File: config.mk
export PLATFORM = asap7
export DESIGN_NAME = bcd_display_driver
export DESIGN_NICKNAME = d
export VERILOG_FILES = /design/src/rtl/bcd_display_pkg.sv /design/src/rtl/bcd_display_driver_seg7_encoder.sv /design/src/rtl/bcd_display_driver.sv
export SDC_FILE = /design/constraint.sdc
export NUM_CORES = 1
export LEC_CHECK = 0
export BUFFER_PORTS_ARGS = -buffer_cell BUFx2_ASAP7_75t_R
export CAP_MARGIN = 20
export CORE_AREA = 1 1 9.1 9.3
export CORNER = TC
export CTS_CLUSTER_SIZE = 12
export DETAILED_ROUTE_END_ITERATION = 12
export DIE_AREA = 0 0 10.1 10.3
export HOLD_SLACK_MARGIN = 12.0
export PLACE_DENSITY_LB_ADDON = 0.2
export SKIP_LAST_GASP = 1
export SYNTH_ARGS = -nofsm -noshare
export SYNTH_HDL_FRONTEND = slang
export SYNTH_SLANG_ARGS = --single-unit
File: constraint.sdc
# times in ps, capacitances in fF
create_clock -name i_clk -period 290 [get_ports i_clk]
set_input_delay 58 -clock i_clk [delete_from_list [all_inputs] [get_ports i_clk]]
set_output_delay 58 -clock i_clk [all_outputs]
set_load 1 [all_outputs]
File: src/rtl/bcd_display_pkg.sv
// Shared types and constants for the BCD display driver: FSM state encoding,
// active-low 7-segment patterns and the digit-count sanity function.
package bcd_display_pkg;

  typedef enum logic [0:0] {
    IDLE  = 1'b0,
    SHIFT = 1'b1
  } state_e;

  // Active-low {g,f,e,d,c,b,a}
  localparam logic [6:0] SEG_0     = 7'b1000000;
  localparam logic [6:0] SEG_1     = 7'b1111001;
  localparam logic [6:0] SEG_2     = 7'b0100100;
  localparam logic [6:0] SEG_3     = 7'b0110000;
  localparam logic [6:0] SEG_4     = 7'b0011001;
  localparam logic [6:0] SEG_5     = 7'b0010010;
  localparam logic [6:0] SEG_6     = 7'b0000010;
  localparam logic [6:0] SEG_7     = 7'b1111000;
  localparam logic [6:0] SEG_8     = 7'b0000000;
  localparam logic [6:0] SEG_9     = 7'b0010000;
  localparam logic [6:0] SEG_BLANK = 7'b1111111;

  // True when N digits can represent the largest W-bit binary value.
  function automatic bit digits_fit(input int n_digits, input int w_bin);
    longint unsigned pow10;
    longint unsigned max_bin;
    pow10 = 1;
    for (int i = 0; i < n_digits; i++) begin
      pow10 = pow10 * 10;
    end
    max_bin = (longint'(1) << w_bin) - 1;
    return pow10 > max_bin;
  endfunction

endpackage

File: src/rtl/bcd_display_driver_seg7_encoder.sv
// One BCD digit to an active-low 7-segment pattern; non-decimal nibbles and
// the explicit blank request both produce an unlit digit.
module seg7_encoder
  import bcd_display_pkg::*;
(
  input  logic [3:0] bcd_i,
  input  logic       blank_i,
  output logic [6:0] seg_o
);

  always_comb begin
    seg_o = SEG_BLANK;
    if (!blank_i) begin
      case (bcd_i)
        4'd0:    seg_o = SEG_0;
        4'd1:    seg_o = SEG_1;
        4'd2:    seg_o = SEG_2;
        4'd3:    seg_o = SEG_3;
        4'd4:    seg_o = SEG_4;
        4'd5:    seg_o = SEG_5;
        4'd6:    seg_o = SEG_6;
        4'd7:    seg_o = SEG_7;
        4'd8:    seg_o = SEG_8;
        4'd9:    seg_o = SEG_9;
        default: seg_o = SEG_BLANK;
      endcase
    end
  end

endmodule

File: src/rtl/bcd_display_driver.sv
// Captures a product on the rising edge of i_valid, converts it to BCD with a
// bit-serial double-dabble engine and drives held active-low 7-seg digits.
module bcd_display_driver
  import bcd_display_pkg::*;
#(
  parameter int W_BIN    = 8,
  parameter int N_DIGITS = 3,
  parameter bit BLANK_LZ = 1'b1
) (
  input  logic                  i_clk,
  input  logic                  i_rst_n,
  input  logic                  i_valid,
  input  logic [W_BIN-1:0]      i_bin,
  output logic                  o_busy,
  output logic                  o_done,
  output logic [4*N_DIGITS-1:0] o_bcd,
  output logic [7*N_DIGITS-1:0] o_seg,
  output state_e                o_state_dbg
);

  localparam int BCD_W = 4 * N_DIGITS;
  localparam int SR_W  = BCD_W + W_BIN;
  localparam int CNT_W = $clog2(W_BIN + 1);
  localparam logic [CNT_W-1:0] LAST_CNT = CNT_W'(W_BIN - 1);

  if (!digits_fit(N_DIGITS, W_BIN)) begin : g_bad_params
    $error("N_DIGITS too small to hold a W_BIN-bit value");
  end

  state_e            state_q, state_d;
  logic              valid_q;
  logic [SR_W-1:0]   sr_q, sr_d, sr_adj, sr_shift;
  logic [CNT_W-1:0]  cnt_q, cnt_d;
  logic [BCD_W-1:0]  bcd_q, bcd_d;
  logic              done_q, done_d;
  logic              start;
  logic [N_DIGITS-1:0] blank;

  assign start = i_valid & ~valid_q & (state_q == IDLE);

  // Double-dabble step: per-nibble add-3 (no inter-nibble carry), then shift.
  always_comb begin
    sr_adj = sr_q;
    for (int i = 0; i < N_DIGITS; i++) begin
      if (sr_q[W_BIN+4*i +: 4] >= 4'd5) begin
        sr_adj[W_BIN+4*i +: 4] = sr_q[W_BIN+4*i +: 4] + 4'd3;
      end
    end
    sr_shift = sr_adj << 1;
  end

  always_comb begin
    state_d = state_q;
    sr_d    = sr_q;
    cnt_d   = cnt_q;
    bcd_d   = bcd_q;
    done_d  = 1'b0;
    case (state_q)
      IDLE: begin
        if (start) begin
          sr_d    = {{BCD_W{1'b0}}, i_bin};
          cnt_d   = '0;
          state_d = SHIFT;
        end
      end
      SHIFT: begin
        sr_d  = sr_shift;
        cnt_d = cnt_q + 1'b1;
        if (cnt_q == LAST_CNT) begin
          bcd_d   = sr_shift[SR_W-1:W_BIN];
          done_d  = 1'b1;
          state_d = IDLE;
        end
      end
      default: state_d = IDLE;
    endcase
  end

  always_ff @(posedge i_clk or negedge i_rst_n) begin
    if (!i_rst_n) begin
      state_q <= IDLE;
      valid_q <= 1'b0;
      sr_q    <= '0;
      cnt_q   <= '0;
      bcd_q   <= '0;
      done_q  <= 1'b0;
    end else begin
      state_q <= state_d;
      valid_q <= i_valid;
      sr_q    <= sr_d;
      cnt_q   <= cnt_d;
      bcd_q   <= bcd_d;
      done_q  <= done_d;
    end
  end

  // A digit is a leading zero when it and every digit above it are zero.
  always_comb begin
    logic upper_zero;
    upper_zero = 1'b1;
    blank      = '0;
    for (int i = N_DIGITS - 1; i >= 0; i--) begin
      upper_zero = upper_zero & (bcd_q[4*i +: 4] == 4'd0);
      blank[i]   = BLANK_LZ & (i > 0) & upper_zero;
    end
  end

  for (genvar g = 0; g < N_DIGITS; g++) begin : g_digit
    seg7_encoder u_enc (
      .bcd_i   (bcd_q[4*g +: 4]),
      .blank_i (blank[g]),
      .seg_o   (o_seg[7*g +: 7])
    );
  end

  assign o_busy      = (state_q == SHIFT);
  assign o_done      = done_q;
  assign o_bcd       = bcd_q;
  assign o_state_dbg = state_q;

endmodule

==> impl_metrics.ini, run 1 <==
[worst_setup_path]
path_delay_family = simple AND/OR/NAND/NOR gates
cp_cell_sequence = AND4x2, OR3x1, AND3x1, AND2x2, BUFx3
cpMaxStageDelayCell = DFFASRHQNx1
required_ps = 232
path_class = flip-flop to output pin
startpoint_type = flip-flop
crit_buf_inv = 1
path_max_fanout = 4
critPathArrivalTime_ps = 255
critical_path.max_stage_delay_ps = 72
end_kind = output pin
reg2reg_depth = 5
path_depth = 5

[global_routing]
globalRouteTotalUtil_pct = 7.95
grt_pass1_vias = 2573
grt_first_pass_wirelength_mm = 1.12
grt_max_degree = 40
overflow = 0

[pwr]
power.density_mw_per_mm2 = 26900
ir_drop_v = 0.00546
cellLeakagePower_nw = 33.6
finalPower_mw = 1.24

[sta]
clock-skew-final_ps = 5.13
fmax_mhz = 3200
finalCritPeriodShare_pct = 108
period_needed_ps = 313
setup_viol = 12
worst_hold_slack_ps = 19.3
tightestPinTransition_ps = 172
hold_viol = 0
setup_slack_ps = -23.0
relSlewSlack_pct = 46.4
rsz0062_at_grt = true
final_max_slew_viol_count = 0

[floorplan]
core_sq_um = 65.2
initial_core_util_pct = 55.9
fp-row-count = 30
chipHeight_um = 10.3
ios = 47
dieArea_sq_um = 104
die_w_um = 10.1

[finish]
drive_above_1_share_pct = 38.6
antenna_cells = 0
n_fill_cell = 377
postLayoutCellArea_sq_um = 46.2
finalNetCount = 391
utilization_pct = 71.0
area_growth_pct = 27.0

[routing]
wl_per_cell_um = 1.48
dr_wl_m3_um = 334
first_pass_iters = 2
antenna_left = 0
wl_m2_um = 241
top_layer = M5
via_per_inst = 6.32
route.final.wire_length_um = 652
drt_iter0_drc = 77
drcViolationCount = 0
vias = 2789
wl_m4_um = 59

[placed_design]
place_congestion = 0.523
dpl_cell_area_sq_um = 43.2
place_worst_setup_slack_ps = 34.2
detailed_place_hpwl_um = 487
port_buffers = 46

[yosys]
synth_fa_ha_area_share_pct = 0
synth_area_sq_um = 36.4
yosys-top-cells-area = DFFASRHQNx1 41%, AO21x1 7.2%, NAND2x1 6.0%, OA211x2 5.4%, AOI21x1 4.8%
synth_top_area_share_pct = 40.6
ys.warnings.count = 1
synth_xor_area_share_pct = 0.881
syn_inst = 276
syn_area_per_cell_sq_um = 0.132
synth_comb_area_leader = compound AO/OA/AOI/OAI gates
yosysTopAreaCell = DFFASRHQNx1
ys_ff_latch = 39
synth_compound_area_share_pct = 29.3
synth-simple-area-share_pct = 20.3
ys_types = 28
yosysSeqAreaShare_pct = 40.6

[run_status]
outcome = finished, violations left
violations = negative setup slack

[clock_tree]
clk_path_buf_depth = 2
h-tree-depth = 2
root_buffer = BUFx2
cts_tree = built
cts_buffers = 5
clk_pin_slew_worst_paths_ps = 35
clock_latency_ps = 53
clock-sinks = 39

[run]
cap_violations = 0

[worst_hold_path]
worstHoldPathType = primary input to flip-flop
hold-path-cell-count = 2
[final timing paths]
path	start	end	slack, ps
setup / recovery	o_bcd[9]$_DFFE_PN0P_	o_seg[12]	-23
max in group asynchronous	i_rst_n	sr_q[16]$_DFFE_PN0P_	222
setup reg to reg	cnt_q[2]$_DFFE_PN0P_	o_bcd[2]$_DFFE_PN0P_	33
min in group asynchronous	i_rst_n	sr_q[0]$_DFFE_PN0P_	29
hold / removal	i_valid	valid_q$_DFF_PN0_	19
hold reg to reg	sr_q[4]$_DFFE_PN0P_	sr_q[5]$_DFFE_PN0P_	54
[stage by stage]
stage	instances	TNS (ps)
6_report	441	-127
5_1_grt	441	-321
4_1_cts	439	-145
3_5_place_dp	419	0
3_3_place_gp	419	0
2_1_floorplan	314	0
[placed cells by master (no fill, tap or decap), drive strengths merged]
cell / n
AND2: 15
AND3: 12
AND4: 2
AO21: 32
AO22: 2
AO221: 2
AO32: 4
AOI21: 15
BUF: 88
DFFASRHQN: 39
INV: 31
NAND2: 25
NOR2: 11
OA21: 11
OA211: 17
OAI21: 8
OAI22: 7
OR2: 2
OR3: 16
OR4: 1
TIEHI: 39
XNOR2: 2
[cell families (layout without fill, tap and decap cells)]
| family | after synthesis | count (layout) |
|---|---|---|
| compound gates | 98 | 98 |
| xor+xnor | 2 | 2 |
| buf+inv | 52 | 119 |
| flops | 39 | 39 |
| other cells | 1 | 39 |
| simple gates | 84 | 84 |
[cell type report]
cell class                      instances  area (sq um)  share of cell area [%]
Multi-Input combinational cell        184          18.6                    40.3
Sequential cell                        39          14.8                    32.0
Timing Repair Buffer                   80          7.06                    15.3
Tap cell                               60          1.75                    3.78
Tie cell                               39          1.71                    3.69
Inverter                               31          1.53                    3.31
Clock buffer                            8         0.787                    1.70
[sequential cells by signal (all words and copies together), names as in the netlist]
signal   cells
cnt_q        4
o_busy       1
sr_q        20
valid_q      1
o_done       1
o_bcd       12
[per-layer routing]
metal / global-route usage (%) / vias to the layer above
M1: - / 1113
M2: 17.8 / 1515
M3: 16.1 / 139
M4: 2.71 / 22
M5: 2.22 / 0
M6: 0 / 0
M7: 0 / -
[power by group]
part	total, mW	internal [mW]	switching (mW)
combinational	0.829	0.463	0.366
clock	0.0930	0.0439	0.0491
sequential	0.322	0.247	0.0744
[worst register-to-register path: cells and delay by family, from the launching register on]
family,cells,stage delay [ps]
AOI/OAI and AO/OA,1,11
buffers and inverters,1,35
DFF,1,74
and+or+nand+nor,3,119
[timing repair]
action                                  in CTS  in global routing
setup buffers                               11                  2
hold buffers                                 1                  0
endpoints found under the setup margin      19                 20
endpoints found under the hold margin        1                  0
pin swaps                                   12                  5
gates resized for setup                     29                 10
[Yosys cell counts (all sizes together)]
cell type  number
OA211          17
NAND2          25
OAI22           7
AND2           15
AND3           12
AO21           32
AO221           2
OR3            16
OA21           11
INV            31
AO22            2
BUF            21
OAI21           8
AO32            4
XNOR2           2
OR4             1
DFFASRHQN      39
NOR2           11
AND4            2
OR2             2
AOI21          15
TIEHI           1
No activity file was read; power rests on OpenSTA's default activity.
==> run 2: changes to the inputs <==
--- a/config.mk
+++ b/config.mk
@@ -7,11 +7,11 @@
 export LEC_CHECK = 0
 export BUFFER_PORTS_ARGS = -buffer_cell BUFx2_ASAP7_75t_R
 export CAP_MARGIN = 20
-export CORE_AREA = 1 1 9.1 9.3
+export CORE_AREA = 1 1 10.1 10.3
 export CORNER = TC
 export CTS_CLUSTER_SIZE = 12
 export DETAILED_ROUTE_END_ITERATION = 12
-export DIE_AREA = 0 0 10.1 10.3
+export DIE_AREA = 0 0 11.1 11.3
 export HOLD_SLACK_MARGIN = 12.0
 export PLACE_DENSITY_LB_ADDON = 0.2
 export SKIP_LAST_GASP = 1
==> impl_metrics.ini, run 2 (synthesis results as in run 1) <==
[finish]
largest_register_ff_count = 20
area_growth_pct = 30.4
multiInputGateArea_sq_um = 18.7
seq_area_sq_um = 14.8
antenna_cells = 0
regMostFlops = sr_q
utilization_pct = 57.0
final_cell_mix = 53 x BUFx3, 39 x DFFASRHQNx1, 39 x TIEHIx1
stdcell_count = 459
mostFrequentLayoutCell = BUFx3
finalNetCount = 402
n_fill_cell = 472
drive_above_1_share_pct = 41.2

[worst_setup_path]
cp_cell_sequence = NAND2x1, OR2x2, AND3x1, AND2x2, BUFx3
r2r-start = cnt_q[2]$_DFFE_PN0P_
reg2reg_slack_ps = 25
reg2reg_depth = 5
cp-endpoint = o_seg[12]
critical_path.max_stage_delay_ps = 85
path_class = flip-flop to output pin
path_max_fanout = 6
cpMaxStageDelayCell = DFFASRHQNx1
required_ps = 232
critPathArrivalTime_ps = 254
r2r-end = o_bcd[4]$_DFFE_PN0P_
startpoint_type = flip-flop
crit_path_start = o_bcd[6]$_DFFE_PN0P_
end_kind = output pin

[sta]
final_max_slew_viol_count = 0
setup_viol = 17
relSlewSlack_pct = 47.3
final.setup.tns_ps = -158
clock-skew-final_ps = 5.14
finalCritPeriodShare_pct = 108
tightestPinTransition_ps = 168
period_needed_ps = 312
fmax_mhz = 3210
rsz0062_at_grt = true
setup_slack_ps = -21.9
hold_viol = 0

[placed_design]
dp_cells = 425
detailed_place_hpwl_um = 470
port_buffers = 46
place_worst_setup_slack_ps = 30.9
place_congestion = 0.515

[routing]
antenna_left = 0
first_pass_iters = 3
wl_per_cell_um = 1.46
route.final.wire_length_um = 671
vias = 2820
via_per_inst = 6.14
drcViolationCount = 0
drt_iter0_drc = 106

[clock_tree]
cts_buffers = 5
clock-sinks = 39
h-tree-depth = 2
clk_pin_slew_worst_paths_ps = 35
root_buffer = BUFx2
clock_latency_ps = 53
clk_path_buf_depth = 2
cts_tree = built

[pwr]
finalPower_mw = 1.28
power.density_mw_per_mm2 = 26900
cellLeakagePower_nw = 34.9
ir_drop_v = 0.00640

[floorplan]
dieArea_sq_um = 125
core_sq_um = 83.3
die_w_um = 11.1
fp-row-count = 34
initial_core_util_pct = 43.7
ios = 47
chipHeight_um = 11.3

[global_routing]
grt_first_pass_wirelength_mm = 1.13
overflow = 0
grt_max_degree = 40
globalRouteTotalUtil_pct = 6.76
grt_pass1_vias = 2525

[run_status]
outcome = finished, violations left
violations = negative setup slack

[worst_hold_path]
worstHoldPathType = primary input to flip-flop

[run]
cap_violations = 0
-- run 2: layout make-up --
| class | count | share of cell area (%) |
|---|---|---|
| multi-input cells | 184 | 39.4 |
| well taps | 68 | 4.18 |
| tie cells | 39 | 3.59 |
| inverters | 31 | 3.35 |
| clock buffers | 6 | 0.921 |
| clock inverters | 1 | 0.154 |
| flip-flops and latches | 39 | 31.1 |
| repair buffers | 91 | 17.3 |
-- run 2: how the worst min path moves through the flow --
stage / start / to / depth (start not counted)
floorplan: i_rst_n / cnt_q[0]$_DFFE_PN0P_ / 0
finish: i_valid / valid_q$_DFF_PN0_ / 2
CTS: i_valid / valid_q$_DFF_PN0_ / 2
global placement: sr_q[1]$_DFFE_PN0P_ / sr_q[2]$_DFFE_PN0P_ / 1
detailed placement: sr_q[2]$_DFFE_PN0P_ / sr_q[3]$_DFFE_PN0P_ / 1
global route: i_valid / valid_q$_DFF_PN0_ / 2
-- run 2: per-layer routing --
| layer | wire length [um] | track usage [%] |
|---|---|---|
| M2 | 278 | 16.3 |
| M5 | 22 | 2.08 |
| M6 | 0 | 0 |
| M7 | 0 | 0 |
| M4 | 50 | 1.81 |
| M3 | 318 | 12.9 |
-- run 2: stage by stage --
| stage | hold slack (ps) | cell area (sq um) |
|---|---|---|
| floorplan | 36.8 | 38.1 |
| global placement | 56.3 | 43.2 |
| detailed placement | 56.8 | 43.2 |
| CTS | 18.2 | 46.9 |
| global route | 15.8 | 47.5 |
| finish | 19.1 | 47.5 |
-- run 2: power by group --
part / switching [mW] / internal (mW)
Clock: 0.0499 / 0.0224
Sequential: 0.0754 / 0.247
Combinational: 0.379 / 0.503
-- run 2: worst max-delay path, delay by kind of cell, from the launching register on --
family	cells	cell delay, ps
DFF	1	85
buffers and inverters	1	16
and+or+nand+nor	4	100
-- run 2: what timing repair did --
action,4_1_cts,5_1_grt
gates resized for setup,36,14
setup buffers,24,2
endpoints found under the setup margin,19,21
pin swaps,14,12
hold buffers,1,0
hold endpoints to repair,1,0
==> run 3: changes to the inputs <==
--- a/config.mk
+++ b/config.mk
@@ -7,11 +7,11 @@
 export LEC_CHECK = 0
 export BUFFER_PORTS_ARGS = -buffer_cell BUFx2_ASAP7_75t_R
 export CAP_MARGIN = 20
-export CORE_AREA = 1 1 10.1 10.3
+export CORE_AREA = 1 1 13.2 13.4
 export CORNER = TC
 export CTS_CLUSTER_SIZE = 12
 export DETAILED_ROUTE_END_ITERATION = 12
-export DIE_AREA = 0 0 11.1 11.3
+export DIE_AREA = 0 0 14.2 14.4
 export HOLD_SLACK_MARGIN = 12.0
 export PLACE_DENSITY_LB_ADDON = 0.2
 export SKIP_LAST_GASP = 1
==> impl_metrics.ini, run 3 (synthesis results as in run 1) <==
[placed_design]
dpl_cell_area_sq_um = 43.8
dp_cells = 447
detailed_place_hpwl_um = 544
place_worst_setup_slack_ps = 19.2
place_congestion = 0.506
port_buffers = 46

[worst_setup_path]
startpoint_type = flip-flop
crit_buf_inv = 1
cpMaxStageDelayCell = DFFASRHQNx1
critical_path.max_stage_delay_ps = 70
required_ps = 232
cp_cell_sequence = AND4x2, OR3x1, AND3x1, AND2x2, BUFx3
critPathArrivalTime_ps = 259
path_max_fanout = 4
path_delay_family = simple AND/OR/NAND/NOR gates
path_class = flip-flop to output pin
end_kind = output pin

[routing]
wl_m4_um = 62
drt_iter0_drc = 110
first_pass_iters = 3
antenna_left = 0
wl_per_cell_um = 1.58
route.final.wire_length_um = 764
vias = 2847
dr_wl_m3_um = 357
drcViolationCount = 0
wl_m2_um = 334
via_per_inst = 5.87

[run]
cap_violations = 0

[run_status]
violations = negative setup slack
outcome = finished, violations left

[sta]
final_max_slew_viol_count = 0
fmax_mhz = 3150
clock-skew-final_ps = 3.28
relSlewSlack_pct = 45.5
rsz0062_at_grt = true
period_needed_ps = 317
finalCritPeriodShare_pct = 109
hold_viol = 0
tightestPinTransition_ps = 174
setup_viol = 12
setup_slack_ps = -27.0

[global_routing]
overflow = 0
grt_pass1_vias = 2600
grtUsagem3_pct = 8.63
busiest_layer = M2
gr-usage-m2_pct = 10.9
grt_max_degree = 40
globalRouteTotalUtil_pct = 4.52
use_m4_pct = 1.78
grt_first_pass_wirelength_mm = 1.23

[floorplan]
core_sq_um = 148
dieArea_sq_um = 204
fp-row-count = 45
chipHeight_um = 14.4
die_w_um = 14.2
ios = 47
initial_core_util_pct = 24.7

[clock_tree]
clk_pin_slew_worst_paths_ps = 23
clock_latency_ps = 55
h-tree-depth = 2
clk_path_buf_depth = 2
clock-sinks = 39
root_buffer = BUFx4
cts_buffers = 5
cts_tree = built

[finish]
antenna_cells = 0
drive_above_1_share_pct = 41.3
finalNetCount = 405
postLayoutCellArea_sq_um = 48.5
stdcell_count = 485
regMostFlops = sr_q
final_cell_mix = 55 x BUFx3, 39 x DFFASRHQNx1, 39 x TIEHIx1
mostFrequentLayoutCell = BUFx3
largest_register_ff_count = 20
area_growth_pct = 33.1
utilization_pct = 32.8

[pwr]
power.density_mw_per_mm2 = 26900
p_switching_mw = 0.505
sw_frac_of_total_pct = 38.7
combPwrFrac_pct = 67.3
cellLeakagePower_nw = 35.3
p_int_mw = 0.799
finalPower_mw = 1.30
ir_drop_v = 0.00413
power.share.sequential_pct = 24.9
pwr-share-clk_pct = 7.8

[worst_hold_path]
worstHoldPathType = primary input to flip-flop
==> run 3: stage by stage <==
stage	hold WS [ps]	setup TNS, ps
3_3_place_gp	56.8	0
5_1_grt	19.1	-268
3_5_place_dp	56.7	0
4_1_cts	19.3	-152
2_1_floorplan	36.8	0
6_report	20.7	-136
==> run 3: per-layer routing <==
metal / vias to the layer above / part of all wire, %
M7: - / 0
M6: 0 / 0
M5: 0 / 1.2
M4: 18 / 8.1
M3: 99 / 47
M2: 1589 / 44
M1: 1141 / -
==> run 3: layout make-up <==
class                   count  area (sq um)
well taps                  90          2.62
tie cells                  39          1.71
inverters                  31          1.63
flip-flops and latches     39          14.8
clock buffers               8         0.860
repair buffers             94          8.24
fillers                   716          99.1
multi-input cells         184          18.6
==> run 3: final timing paths <==
| kind | startpoint | endpoint | slack (ps) | cells after the start |
|---|---|---|---|---|
| worst max-delay path | o_bcd[11]$_DFFE_PN0P_ | o_seg[12] | -27 | 5 |
| worst min-delay path | i_valid | valid_q$_DFF_PN0_ | 21 | 2 |
| worst max register to register | cnt_q[1]$_DFFE_PN0P_ | o_bcd[4]$_DFFE_PN0P_ | 16 | 5 |
| worst min register to register | sr_q[4]$_DFFE_PN0P_ | sr_q[5]$_DFFE_PN0P_ | 56 | 1 |
| max in group asynchronous | i_rst_n | o_bcd[9]$_DFFE_PN0P_ | 222 | 1 |
| min in group asynchronous | i_rst_n | sr_q[4]$_DFFE_PN0P_ | 31 | 1 |
==> run 3: power groups by stage <==
stage	Clock (mW)	Combinational, mW	Sequential (mW)
6_report	0.102	0.878	0.325
5_1_grt	0.109	0.927	0.331
4_1_cts	0.105	0.850	0.324
3_5_place_dp	0	0.733	0.334
3_3_place_gp	0	0.731	0.333
2_1_floorplan	0	0.571	0.309
==> run 3: timing repair <==
action / CTS / global route
hold buffers: 1 / 0
resized for setup: 31 / 11
endpoints found under the hold margin: 1 / 0
endpoints found under the setup margin: 19 / 18
pin swaps: 10 / 6
setup buffers: 22 / 7
